<file path="config.mk">
export PLATFORM = ihp-sg13g2
export DESIGN_NAME = seq_divider
export DESIGN_NICKNAME = d
export VERILOG_FILES = /design/src/rtl/seq_divider.sv
export SDC_FILE = /design/constraint.sdc
export NUM_CORES = 1
export LEC_CHECK = 0
export BUFFER_PORTS_ARGS = -buffer_cell sg13g2_buf_4
export CORE_MARGIN = 25
export CORE_UTILIZATION = 47
export DETAILED_ROUTE_END_ITERATION = 6
export GPL_ROUTABILITY_DRIVEN = 0
export PLACE_DENSITY = 0.67
export REMOVE_ABC_BUFFERS = 1
export SLEW_MARGIN = 20
export SYNTH_ARGS = -nofsm -noshare
export SYNTH_HDL_FRONTEND = slang
export SYNTH_SLANG_ARGS = --single-unit
</file>
<file path="constraint.sdc">
create_clock -name clk -period 1.95 [get_ports clk]
set_clock_uncertainty 0.05 [all_clocks]
set_input_delay 0.2925 -clock clk [delete_from_list [all_inputs] [get_ports clk]]
set_output_delay 0.2925 -clock clk [all_outputs]
set_load 0.1 [all_outputs]
</file>
<file path="src/rtl/seq_divider.sv">
// Sequential signed divider: 2W-bit dividend by W-bit divisor.
// It uses one restoring step per cycle on unsigned magnitudes, then fixes the signs.
// Quotient and remainder are W bits. The quotient truncates toward zero and the
// remainder takes the sign of the dividend. Overflow saturates the quotient.
module seq_divider #(
    parameter int DATA_WIDTH = 16
) (
    input  logic                           clk,
    input  logic                           rst,
    input  logic                           start,
    input  logic signed [2*DATA_WIDTH-1:0] dividend,
    input  logic signed [DATA_WIDTH-1:0]   divisor,
    output logic                           busy,
    output logic                           done,
    output logic signed [DATA_WIDTH-1:0]   quotient,
    output logic signed [DATA_WIDTH-1:0]   remainder,
    output logic                           overflow,
    output logic                           div_by_zero
);

    localparam int W  = DATA_WIDTH;
    localparam int CW = (W > 1) ? $clog2(W) : 1;

    // Largest quotient magnitudes that still fit in W signed bits.
    localparam logic [W-1:0] MAG_POS_MAX = {1'b0, {(W-1){1'b1}}};
    localparam logic [W-1:0] MAG_NEG_MAX = {1'b1, {(W-1){1'b0}}};

    typedef enum logic [2:0] {
        IDLE,
        LOAD,
        CALC,
        FIX,
        DONE
    } state_t;

    state_t state;
    logic [CW-1:0] cnt;
    logic          short_q;

    // Operands captured when start is accepted.
    logic signed [2*W-1:0] dvd_q;
    logic signed [W-1:0]   dvs_q;

    // Magnitude datapath. {rem_q, quot_q} is the 2W-bit shift register.
    logic [W-1:0] rem_q;
    logic [W-1:0] quot_q;
    logic [W-1:0] mag_d;
    logic         neg_n;
    logic         neg_d;

    logic [2*W-1:0] dvd_mag_c;
    logic [W-1:0]   dvs_mag_c;
    logic           dvs_zero_c;
    logic           pre_ovf_c;
    logic           q_neg_c;
    logic [W:0]     wide_c;
    logic [W+1:0]   trial_c;
    logic           fits_c;
    logic [W-1:0]   rem_nxt;
    logic [W-1:0]   quot_nxt;
    logic           unused_trial_bit;

    // The unsigned magnitude of a 2W-bit value. The most negative value maps onto its exact magnitude.
    function automatic logic [2*W-1:0] mag_wide(input logic signed [2*W-1:0] v);
        logic [2*W-1:0] u;
        u = v;
        return u[2*W-1] ? -u : u;
    endfunction

    // The unsigned magnitude of a W-bit value.
    function automatic logic [W-1:0] mag_narrow(input logic signed [W-1:0] v);
        logic [W-1:0] u;
        u = v;
        return u[W-1] ? -u : u;
    endfunction

    // The saturated quotient for a result that does not fit in W signed bits.
    function automatic logic signed [W-1:0] sat_limit(input logic neg);
        return neg ? $signed(MAG_NEG_MAX) : $signed(MAG_POS_MAX);
    endfunction

    // True when an unsigned quotient magnitude is out of range for its sign.
    function automatic logic quot_ovf(input logic [W-1:0] mag, input logic neg);
        return neg ? (mag > MAG_NEG_MAX) : (mag > MAG_POS_MAX);
    endfunction

    // Applies a sign to an unsigned magnitude.
    function automatic logic signed [W-1:0] apply_sign(input logic [W-1:0] mag, input logic neg);
        return neg ? $signed(-mag) : $signed(mag);
    endfunction

    assign dvd_mag_c  = mag_wide(dvd_q);
    assign dvs_mag_c  = mag_narrow(dvs_q);
    assign dvs_zero_c = (dvs_q == '0);
    // The quotient needs more than W bits when the top half of |dividend| is not below |divisor|.
    assign pre_ovf_c  = (dvd_mag_c[2*W-1:W] >= dvs_mag_c);
    assign q_neg_c    = neg_n ^ neg_d;

    // One restoring step. rem_q is always below mag_d, so the accepted difference fits in W bits.
    assign wide_c           = {rem_q, quot_q[W-1]};
    assign trial_c          = {1'b0, wide_c} - {2'b00, mag_d};
    assign fits_c           = ~trial_c[W+1];
    assign rem_nxt          = fits_c ? trial_c[W-1:0] : wide_c[W-1:0];
    assign quot_nxt         = {quot_q[W-2:0], fits_c};
    assign unused_trial_bit = trial_c[W];

    // Operand capture and the magnitude shift/subtract datapath. These registers have no reset.
    always_ff @(posedge clk) begin
        if (state == IDLE && start) begin
            dvd_q <= dividend;
            dvs_q <= divisor;
        end
        if (state == LOAD && !short_q) begin
            {rem_q, quot_q} <= dvd_mag_c;
            mag_d           <= dvs_mag_c;
            neg_n           <= dvd_q[2*W-1];
            neg_d           <= dvs_q[W-1];
        end else if (state == CALC) begin
            rem_q  <= rem_nxt;
            quot_q <= quot_nxt;
        end
    end

    // Control FSM with registered status, flag and result outputs.
    always_ff @(posedge clk or posedge rst) begin
        if (rst) begin
            state       <= IDLE;
            cnt         <= '0;
            short_q     <= 1'b0;
            busy        <= 1'b0;
            done        <= 1'b0;
            quotient    <= '0;
            remainder   <= '0;
            overflow    <= 1'b0;
            div_by_zero <= 1'b0;
        end else begin
            unique case (state)
                IDLE: begin
                    if (start) begin
                        state <= LOAD;
                        busy  <= 1'b1;
                    end
                end
                LOAD: begin
                    cnt <= '0;
                    if (!short_q) begin
                        overflow    <= 1'b0;
                        div_by_zero <= 1'b0;
                        // The zero-divisor and pre-overflow exits take a second LOAD cycle.
                        // Both exits then finish two edges after start, before any CALC step.
                        if (dvs_zero_c || pre_ovf_c) begin
                            short_q <= 1'b1;
                        end else begin
                            state <= CALC;
                        end
                    end else begin
                        short_q   <= 1'b0;
                        state     <= DONE;
                        done      <= 1'b1;
                        remainder <= '0;
                        if (dvs_zero_c) begin
                            div_by_zero <= 1'b1;
                            quotient    <= '0;
                        end else begin
                            overflow <= 1'b1;
                            quotient <= sat_limit(q_neg_c);
                        end
                    end
                end
                CALC: begin
                    cnt <= cnt + CW'(1);
                    if (cnt == CW'(W - 1)) begin
                        state <= FIX;
                    end
                end
                FIX: begin
                    state <= DONE;
                    done  <= 1'b1;
                    if (quot_ovf(quot_q, q_neg_c)) begin
                        overflow  <= 1'b1;
                        quotient  <= sat_limit(q_neg_c);
                        remainder <= '0;
                    end else begin
                        quotient  <= apply_sign(quot_q, q_neg_c);
                        remainder <= apply_sign(rem_q, neg_n);
                    end
                end
                DONE: begin
                    state <= IDLE;
                    done  <= 1'b0;
                    busy  <= 1'b0;
                end
                default: begin
                    state <= IDLE;
                    busy  <= 1'b0;
                    done  <= 1'b0;
                end
            endcase
        end
    end

endmodule

</file>
# ---- After elaboration in Yosys (flattened, before gate mapping)
# Cells that the tools add are included.
dict set report word_totals {
  register_bits 142
  in_bits 51
  elab_cells 93
}
dict set report op_classes {
  n_addsub 6
  order_cmp 3
  n_eq_ne 11
  mux 36
  bitwise 4
  n_reduce_logical 17
}
# op n
set op_table {}
lappend op_table {{$mux W16} 14}
lappend op_table {{$pmux W16 S2} 2}
lappend op_table {{$neg A16 Y16} 3}
lappend op_table {{$mux W32} 1}
lappend op_table {{$neg A32 Y32} 1}
lappend op_table {{$sub A17 B16 Y18} 1}
lappend op_table {{$ge A16 B16 Y1} 1}
lappend op_table {{$gt A16 B15 Y1 const B} 1}
lappend op_table {{$gt A16 B16 Y1 const B} 1}
lappend op_table {{$logic_not A16 Y1} 1}
lappend op_table {{$mux W3} 4}
lappend op_table {{$pmux W3 S4} 1}
lappend op_table {{$mux W1} 10}
lappend op_table {{$pmux W4 S2} 1}
lappend op_table {{$reduce_and A2 Y1} 4}
lappend op_table {{$eq A3 B2 Y1 const B} 2}
lappend op_table {{$ne A2 B2 Y1 const B} 3}
lappend op_table {{$ne A3 B3 Y1 const B} 2}
lappend op_table {{$reduce_and A3 Y1} 2}
lappend op_table {{$reduce_bool A2 Y1} 3}
lappend op_table {{$add A4 B1 Y4 const B} 1}
lappend op_table {{$eq A4 B4 Y1 const B} 1}
lappend op_table {{$ne A2 B1 Y1 const B} 2}
lappend op_table {{$pmux W1 S2} 2}
lappend op_table {{10 further kinds} 13}

# ---- Logic depth before layout (Yosys ltp)
# Gate-level depths: netlist of run 1.
dict set report logic_depth {
  ltp_word 7
  depth_mapped 15
  mapped_depth_nobuf 11
}

# ---- Least setup slack after synthesis of run 1
# OpenSTA, ideal clock, no wires.
dict set report synth_path {
  path_type {reg-to-reg}
  start {register dvd_q[18]}
  end {register state[1]}
  arrival_time_ps 1819
  required_ps 1781
  slack_ps -39
  path_stages_with_launch 16
  period_less_slack_ps 1989
  cell_sequence {dfrbpq_1 -> buf_4 -> or4_1 -> buf_8 -> nor4_2 -> nand4_1 -> buf_4 -> or3_1 -> buf_8 -> nor3_2 -> nor2_2 -> xnor2_1 -> xor2_1 -> nor4_2 -> a21oi_2 -> a21o_1}
}
dict set report synth_via {
  elab_chain_cells 6
}
# element line
set synth_rtl {}
lappend synth_rtl {{start: declaration} 41} ;# logic signed [2*W-1:0] dvd_q;
lappend synth_rtl {{start signal: assignment} 110} ;# dvd_q <= dividend;
lappend synth_rtl {{$neg A32 Y32} 67} ;# return u[2*W-1] ? -u : u;
lappend synth_rtl {{$mux W32 *} 67}
lappend synth_rtl {{$ge A16 B16 Y1 *} 96} ;# assign pre_ovf_c = (dvd_mag_c[2*W-1:W] >= dvs_mag_c);
lappend synth_rtl {{$logic_or A1 B1 Y1 *} 151} ;# if (dvs_zero_c || pre_ovf_c) begin
lappend synth_rtl {{$ne A3 B3 Y1 (no source line) *} --}
lappend synth_rtl {{$reduce_and A3 Y1 (no source line) *} --}
lappend synth_rtl {{end signal: assignment} 154} ;# state <= CALC;
lappend synth_rtl {{end signal: assignment} 158} ;# state <= DONE;
lappend synth_rtl {{end signal: assignment} 173} ;# state <= FIX;
lappend synth_rtl {{end: declaration} 36} ;# state_t state;
# Mark *: on every way between the ends. The rest lies on a longest branch, timed or not.
# A chain may end at the register's enable or synchronous reset.

# ---- Worst setup path after layout of run 1
dict set report layout_path {
  start {register dvd_q[4]}
  end {register state[1]}
}
dict set report layout_via {
  elab_chain_cells 6
}
# element line
set layout_rtl {}
lappend layout_rtl {{$neg A32 Y32} 67}
lappend layout_rtl {{$mux W32} 67}
lappend layout_rtl {{$ge A16 B16 Y1} 96}
lappend layout_rtl {{$logic_or A1 B1 Y1} 151}
lappend layout_rtl {{$ne A3 B3 Y1 (no source line)} --}
lappend layout_rtl {{$reduce_and A3 Y1 (no source line)} --}
# Every way passes these cells.

==> run_results.csv, run 1 <==
group,metric,value,unit
pwr,peakVddDrop,0.0163,V
final_layout,layout.cells.most_common_list,"169 x buf_1, 149 x o21ai_1, 137 x dfrbpq_1",
worst_hold_path,worstHoldPathCells,2,
global_route,use_metal4,0,
global_route,grt_usage,0.0749,
timing,setup_ws,-109,ps
route,routed_wl,31.7,mm
yosys,synth.yosys.warnings,1,
global_route,antenna_found_initial,0,
die,start_util,0.483,
cts,cts.sinks,142,
placement,port-buffer-count,86,
global_route,use_metal2,0.170,
route,postRouteAntennaNets,0,
worst_setup_path,critical_path.max_fanout,3,
global_route,grt_max_degree,17,
final_layout,diodes,0,
final_layout,multi_input_area,8210,um2
yosys,syn_inst,1036,
yosys,post-synth-top-area-fraction,0.429,
timing,drv_slew,0,
timing,fin_setup_tns,-382,ps
cts,cts-htree-levels,5,
cts,cts_max_path_buffers,3,
yosys,synthTopCellsByArea,"dfrbpq_1 43%, o21ai_1 8.3%, mux2_1 7.2%",
cts,cts_root_buffer,"buf_8",
global_route,grt-ovfl-total,0,
outcome,violations,"max-fanout violations, negative setup slack",
final_layout,final_common_cell,"buf_1",
timing,hold_ws,63.1,ps
cts,cts_tree,"done",
timing,drv_fanout,1,
timing,setup_viol,4,
yosys,ys_seq_elements,142,
route,drtIter0Drc,366,
worst_setup_path,crit_required,2150,ps
route,post-route-drc-count,0,
final_layout,drive_gt1_frac,0.154,
worst_setup_path,start_kind,"flip-flop",
die,die_width,236,um
yosys,netlist-cell-type-count,40,
run,cap_violations,0,
yosys,synth_area_per_cell,15.7,um2
route,avgRoutedWirePerCell,22.7,um
worst_setup_path,arrival,2260,ps
global_route,grt-busiest-layer,"Metal2",
timing,fin_crit_sh,1.06,
timing,slew_headroom,0.821,
die,die_h,236,um
placement,dp_hpwl,24.5,mm
yosys,synth.cell_area,16200,um2
cts,cts_buffers,49,
route,post_drt_via_cell_ratio,5.60,
die,num_io_pins,87,
worst_hold_path,hold_class,"input pin to flip-flop",
timing,max_freq,486,MHz
final_layout,seq_area,6970,um2
cts,clk_latency,370,ps
final_layout,area_growth,26.8,%
cts,clk_pin_slew_worst_paths,30,ps
yosys,synth_flop_cell,"dfrbpq_1",
timing,rsz0062_at_grt,"yes",
worst_setup_path,worstSetupPathType,"flip-flop to flip-flop",
timing,min_period,2060,ps
pwr,design_power_total,0.0191,W
timing,tightest_slew,449,ps
global_route,grt_pass1_vias,8052,
yosys,synth_top_area_cell,"dfrbpq_1",
pwr,p_leak,959,nW
worst_setup_path,rr_worst_depth,13,
final_layout,final_nets,1436,
die,tap_cells,0,
worst_setup_path,end_kind,"flip-flop",
die,core-area,33600,um2
placement,place_inst,1310,
yosys,synth_seq_area_share,0.429,
pwr,power_density,929,nW/um2
global_route,grt_pass1_wl,49.2,mm
outcome,run_status,"finished with violations",
final_layout,n_fill_cell,1771,
global_route,grt.metal3_usage,0.133,
final_layout,final_cells,1397,
timing,hold_viol,0,
route,first_pass_iters,5,
die,row_count,48,
route,vias,7828,
die,dieArea,55600,um2
## through the flow
stage / setup WS (ps) / util / instance area [um2]
after global routing: -235 / 0.612 / 20600
after detailed placement: -126 / 0.554 / 18600
after global placement: -90.3 / 0.554 / 18600
final: -109 / 0.612 / 20600
after floorplan: -682 / - / 16000
after CTS: -68.9 / 0.603 / 20300
## state kept, by name, summed over array words and instances (netlist names)
name         flops
cnt              4
rem_q           16
state            3
quot_q          16
neg_n            1
dvd_q           32
overflow         1
neg_d            1
done             1
div_by_zero      1
quotient        16
mag_d           16
short_q          1
dvs_q           16
busy             1
remainder       16
## synth_stat cells (13+ instances only)
cell type,number
o21ai_1,149
nor2b_1,18
nand2b_1,25
buf_8,13
nor2_1,75
nor3_1,31
dfrbpq_1,142
nand2_1,107
buf_1,56
xor2_1,28
inv_1,37
nand3_1,16
buf_2,13
xnor2_1,73
a22oi_1,19
mux2_1,64
a21oi_1,61
and2_1,14
## metal layers
layer | routed length [um] | vias to the layer above
Metal5 | 0 | -
Metal4 | 650 | 2
Metal3 | 15400 | 110
Metal2 | 15600 | 3475
Metal1 | - | 4241
## final timing paths
kind | start | slack [ps] | endpoint
setup / recovery | dvd_q[4] | -110 | state[1]
hold / removal | divisor[11] | 60 | dvs_q[11]
setup reg to reg | dvd_q[4] | -110 | state[1]
hold reg to reg | remainder[1] | 240 | remainder[1]
max in group asynchronous | rst | 1200 | remainder[13]
min in group asynchronous | rst | 190 | quotient[0]
## power breakdown
part | internal, W | total [W] | switching (W)
combinational | 0.00374 | 0.00887 | 0.00513
clock | 0.00245 | 0.00353 | 0.00108
sequential | 0.00591 | 0.00670 | 0.000793
## worst max-delay path: stages (launching register included)
cell and delay, ps:
dfrbpq_1 170, or4_2 260, nor3_2 120, buf_2 120, nand4_1 80, buf_2 100
or3_1 160, nor3_2 110, nor2_2 50, xnor2_1 130, xor2_1 140, nor4_2 190
a21oi_2 130, a21o_1 120
## area by class of cell
cell class / count / area share
multi-input combinational: 765 / 0.399
sequential: 142 / 0.339
timing repair buffer: 291 / 0.141
clock buffer: 49 / 0.0731
tie: 98 / 0.0346
inverter: 38 / 0.0101
clock inverter: 14 / 0.00370
## logic make-up (layout without fill, tap and decap cells)
| group | Yosys count | in the layout | synth area share |
|---|---|---|---|
| AOI/OAI and AO/OA | 251 | 251 | 0.149 |
| xor gates and xnor gates | 101 | 101 | 0.0904 |
| buffers and inverters | 128 | 392 | 0.0712 |
| DFF | 142 | 142 | 0.429 |
| muxes | 65 | 65 | 0.0728 |
| other | 1 | 98 | 0.000447 |
| and+or+nand+nor | 348 | 348 | 0.188 |
## timing repair
| item | in CTS | in global routing |
|---|---|---|
| setup endpoints to repair | 6 | 49 |
| hold buffers | 0 | 0 |
| gates resized for setup | 0 | 33 |
| pin swaps | 11 | 26 |
| setup buffers | 8 | 17 |
| hold endpoints to repair | 0 | 0 |
No activity file was read; power rests on OpenSTA's default activity.
==> run 2: changes to the inputs <==
--- a/config.mk
+++ b/config.mk
@@ -5,12 +5,12 @@
 export SDC_FILE = /design/constraint.sdc
 export NUM_CORES = 1
 export LEC_CHECK = 0
-export BUFFER_PORTS_ARGS = -buffer_cell sg13g2_buf_4
 export CORE_MARGIN = 25
 export CORE_UTILIZATION = 47
 export DETAILED_ROUTE_END_ITERATION = 6
+export DONT_BUFFER_PORTS = 1
 export GPL_ROUTABILITY_DRIVEN = 0
-export PLACE_DENSITY = 0.67
+export PLACE_DENSITY = 0.64
 export REMOVE_ABC_BUFFERS = 1
 export SLEW_MARGIN = 20
 export SYNTH_ARGS = -nofsm -noshare
==> run 2 against run 1 <==
  * The flow still finishes with violations (max-fanout violations, negative setup slack)
  * Hold slack better by 45 ps
  * Fmax decreased by 1.5%
  * Core utilization fell by 1.3 points
  * Clock-buffer cell count did not move
  * Combinational power shrank 17%
  * Clock power hardly changed
  * Cell area down 2.2%
  * Wire length is essentially flat
  * Sequential power up 17%
  * Worst setup slack worse by 31 ps
  * Sequential share of layout area up 0.74 points
  * Sequential cell count did not move
  * Critical path type unchanged
==> run_results.csv, run 2 (synthesis gave the netlist of run 1 again) <==
group,metric,value,unit
worst_setup_path,crit_start,"dvd_q[4]",
route,first_pass_iters,4,
worst_setup_path,critical_path.max_fanout,8,
route,drtIter0Drc,322,
placement,dp_hpwl,24.5,mm
timing,drv_fanout,1,
pwr,p_leak,971,nW
die,die_h,236,um
final_layout,diodes,0,
global_route,grt_usage,0.0758,
run,cap_violations,0,
final_layout,utilization,0.599,
cts,cts_max_path_buffers,3,
placement,pre_cts_ws,-147,ps
cts,cts_buffers,49,
die,die_width,236,um
timing,hold_ws,108,ps
route,post_drt_via_cell_ratio,5.59,
timing,max_freq,479,MHz
pwr,peakVddDrop,0.0208,V
worst_setup_path,worstSetupPathType,"flip-flop to flip-flop",
timing,drv_slew,0,
final_layout,area_growth,24.0,%
route,postRouteAntennaNets,0,
cts,clk_latency,380,ps
worst_setup_path,path_delay_family,"simple AND/OR/NAND/NOR gates",
global_route,grt_pass1_wl,49.3,mm
route,avgRoutedWirePerCell,23.3,um
cts,cts_tree,"done",
cts,cts.sinks,142,
route,routed_wl,31.7,mm
route,vias,7596,
timing,fin_crit_sh,1.07,
global_route,grt_max_degree,17,
global_route,grt_pass1_vias,7793,
die,num_io_pins,87,
timing,setup_viol,3,
worst_setup_path,end_kind,"flip-flop",
timing,min_period,2090,ps
worst_setup_path,start_kind,"flip-flop",
timing,hold_viol,0,
worst_hold_path,hp-start,"start",
final_layout,final_common_cell,"buf_1",
final_layout,largest_register_ff_count,32,
worst_setup_path,crit_buf_inv,2,
worst_setup_path,path_cells,"or4_2, nor3_2, nand4_1, buf_2, or3_1, buf_4, nand3_1, nand4_1, o21ai_1, nor3_1, a221oi_1, a21oi_2, a21o_1",
pwr,power_density,931,nW/um2
timing,tightest_slew,526,ps
die,core-area,33600,um2
route,wl_metal4,769,um
timing,setup_ws,-140,ps
worst_hold_path,hold_class,"input pin to flip-flop",
die,start_util,0.483,
worst_setup_path,reg2reg_from,"dvd_q[4]",
timing,rsz0062_at_grt,"yes",
worst_setup_path,cp_common_cell,"nand4_1",
final_layout,final_nets,1399,
outcome,run_status,"finished with violations",
worst_setup_path,crit_required,2150,ps
final_layout,drive_gt1_frac,0.0919,
cts,cts_root_buffer,"buf_8",
timing,fin_setup_tns,-372,ps
die,row_count,48,
cts,cts-htree-levels,5,
worst_setup_path,critPathMaxStageDelay,260,ps
die,tap_cells,0,
placement,port-buffer-count,0,
global_route,grt-ovfl-total,0,
outcome,violations,"max-fanout violations, negative setup slack",
global_route,antenna_found_initial,0,
route,drt-metal2-wl,15.6,mm
timing,slew_headroom,0.790,
route,wl_metal3,15.3,mm
worst_setup_path,arrival,2290,ps
final_layout,top_register,"dvd_q",
route,post-route-drc-count,0,
cts,clk_pin_slew_worst_paths,20,ps
final_layout,layout.cells.most_common_list,"176 x buf_1, 149 x o21ai_1, 139 x dfrbpq_1",
die,dieArea,55600,um2
worst_setup_path,cp_slowest_cell,"or4_2",
run 2: timing repair:
item | 4_1_cts | 5_1_grt
hold buffers | 44 | 4
gates resized for setup | 0 | 38
pin swaps | 7 | 29
setup buffers | 1 | 14
endpoints found under the setup margin | 4 | 50
endpoints found under the hold margin | 44 | 4
run 2: worst min-delay path: stages:
cell     delay, ps
nor2b_1         90
a21oi_1         80
nor2_1          30
run 2: where the power goes:
group	internal, W	switching (W)
clock	0.00245	0.00106
sequential	0.00591	0.00191
combinational	0.00346	0.00393
run 2: per-layer routing:
layer / GRT usage / share of wire / vias up
Metal1: - / - / 4164
Metal4: 0 / 0.024 / 0
Metal2: 0.173 / 0.49 / 3325
Metal5: 0 / 0 / -
Metal3: 0.134 / 0.48 / 107
run 2: final timing paths:
| check | slack (ps) | end | cells past startpoint |
|---|---|---|---|
| max | -140 | state[1] | 13 |
| min | 110 | busy | 3 |
| max reg2reg | -140 | state[1] | 13 |
| min reg2reg | 260 | cnt[3] | 2 |
| max in group asynchronous | 1210 | state[1] | 3 |
| min in group asynchronous | 120 | quotient[9] | 1 |
run 2: final cells by class:
type                            count  area (um2)
Clock buffer                       49        1500
Clock inverter                     14        76.2
Fill cell                        1801       13500
Inverter                           38         209
Multi-Input combinational cell    765        8220
Sequential cell                   142        6960
Tie cell                           98         711
Timing Repair Buffer              254        2440
run 2: per-stage QoR:
stage,total power (W),cell area [um2],instances
after floorplan,0.0127,16000,1043
after global placement,0.0148,17400,1233
after detailed placement,0.0149,17500,1234
after CTS,0.0185,19800,1342
after global routing,0.0200,20100,1360
final,0.0187,20100,1360
==> run 3: changes to the inputs <==
--- a/config.mk
+++ b/config.mk
@@ -5,6 +5,8 @@
 export SDC_FILE = /design/constraint.sdc
 export NUM_CORES = 1
 export LEC_CHECK = 0
+export CAP_MARGIN = 20
+export CORE_ASPECT_RATIO = 0.5
 export CORE_MARGIN = 25
 export CORE_UTILIZATION = 47
 export DETAILED_ROUTE_END_ITERATION = 6
==> run 3 against run 2 <==
  * The flow still finishes with violations (max-fanout violations, negative setup slack)
  * Cell area grew 0.59%
  * Register-to-register slack lost 70 ps
  * Sequential power is essentially flat
  * Total power grew 1.8%
  * Via count grew 5.1%
  * Fmax shrank 3.4%
  * Combinational power grew 4.3%
  * Clock power is essentially flat
  * Die area grew 2.0%
  * Hold slack gained 7.8 ps
  * Sequential share of layout area shrank 0.20 points
==> run_results.csv, run 3 (synthesis gave the netlist of run 1 again) <==
group,metric,value,unit
route,drt-metal2-wl,18.0,mm
placement,port-buffer-count,0,
die,die_width,313,um
final_layout,area_growth,24.7,%
placement,dp_hpwl,26.1,mm
timing,setup_viol,3,
run,cap_violations,0,
global_route,grt-ovfl-total,0,
worst_setup_path,critical_path.max_fanout,8,
timing,fin_setup_tns,-598,ps
outcome,violations,"max-fanout violations, negative setup slack",
timing,hold_viol,0,
timing,min_period,2160,ps
die,dieArea,56700,um2
route,vias,7984,
cts,cts_buffers,49,
timing,fin_crit_sh,1.11,
cts,cts_max_path_buffers,3,
cts,clk_latency,370,ps
outcome,run_status,"finished with violations",
timing,drv_fanout,1,
route,post-route-drc-count,0,
cts,cts.sinks,142,
cts,cts-htree-levels,5,
pwr,power_density,942,nW/um2
die,core-area,33700,um2
timing,max_freq,462,MHz
worst_setup_path,end_kind,"flip-flop",
die,tap_cells,0,
final_layout,top_register,"dvd_q",
worst_setup_path,crit_start,"dvd_q[1]",
placement,pre_cts_ws,-177,ps
global_route,grt_pass1_wl,52.6,mm
route,drtIter0Drc,455,
die,row_count,34,
pwr,p_leak,977,nW
pwr,design_power_total,0.0191,W
route,routed_wl,33.8,mm
final_layout,final_cells,1370,
pwr,peakVddDrop,0.0140,V
worst_hold_path,hold_class,"input pin to flip-flop",
cts,cts_tree,"done",
worst_setup_path,reg2reg_from,"dvd_q[1]",
final_layout,layout.cells.most_common_list,"186 x buf_1, 149 x o21ai_1, 139 x dfrbpq_1",
worst_setup_path,arrival,2360,ps
timing,rsz0062_at_grt,"yes",
final_layout,largest_register_ff_count,32,
global_route,grt_pass1_vias,8092,
timing,setup_ws,-213,ps
final_layout,final_common_cell,"buf_1",
cts,cts_root_buffer,"buf_8",
die,die_h,181,um
cts,clk_pin_slew_worst_paths,20,ps
worst_setup_path,worstSetupPathType,"flip-flop to flip-flop",
timing,slew_headroom,0.813,
placement,dpl_cell_area,17500,um2
worst_hold_path,hp-start,"start",
final_layout,design_area,20200,um2
final_layout,drive_gt1_frac,0.0927,
final_layout,final_nets,1409,
die,num_io_pins,87,
placement,place_inst,1231,
timing,tightest_slew,469,ps
route,avgRoutedWirePerCell,24.6,um
die,start_util,0.482,
timing,drv_slew,0,
route,postRouteAntennaNets,0,
worst_setup_path,crit_required,2150,ps
global_route,grt_max_degree,17,
global_route,antenna_found_initial,0,
route,post_drt_via_cell_ratio,5.83,
global_route,grt_usage,0.0770,
route,first_pass_iters,5,
worst_setup_path,start_kind,"flip-flop",
final_layout,diodes,0,
route,wl_metal4,1.02,mm
route,wl_metal3,14.7,mm
==> run 3: layer usage <==
metal | part of all wire | vias up | track usage
Metal5 | 0.0011 | - | 0
Metal4 | 0.030 | 6 | 0.000450
Metal3 | 0.44 | 205 | 0.125
Metal2 | 0.53 | 3570 | 0.189
Metal1 | - | 4203 | -
==> run 3: final cells by class <==
| type | instances | area (um2) |
|---|---|---|
| inverters | 38 | 209 |
| tie cells | 98 | 711 |
| fillers | 1784 | 13400 |
| flip-flops and latches | 142 | 6960 |
| clock inverters | 14 | 76.2 |
| clock buffers | 49 | 1500 |
| repair buffers | 264 | 2540 |
| multi-input cells | 765 | 8230 |
==> run 3: repair_timing <==
action / 4_1_cts / 5_1_grt
pin swaps: 6 / 33
hold buffers: 47 / 1
resized for setup: 3 / 34
setup endpoints to repair: 10 / 50
setup buffers: 4 / 25
endpoints found under the hold margin: 47 / 1
==> run 3: metrics by stage <==
step / utilization / hold slack, ps
floorplan: - / 228
CTS: 0.590 / 2.47
global placement: 0.519 / 241
global route: 0.601 / 93.5
detailed placement: 0.519 / 249
finish: 0.601 / 116
==> run 3: worst max-delay path, stage by stage, from the launching register on <==
cell	delay, ps
dfrbpq_1	170
or4_1	240
nor3_2	150
buf_8	120
nand4_1	120
buf_2	120
or3_1	200
buf_8	110
o21ai_1	90
nand2_1	100
a21oi_2	90
nor3_2	50
a221oi_1	190
a21oi_2	100
a21o_1	130
==> run 3: worst paths after layout <==
kind | to | slack [ps] | cells past startpoint
max | state[1] | -210 | 14
min | busy | 120 | 3
max reg2reg | state[1] | -210 | 14
min reg2reg | neg_d | 260 | 2
max in group asynchronous | remainder[10] | 1240 | 3
min in group asynchronous | quotient[7] | 130 | 1
==> run 3: power by group <==
part	switching, W	internal [W]
Sequential	0.00191	0.00591
Combinational	0.00419	0.00351
Clock	0.00109	0.00245
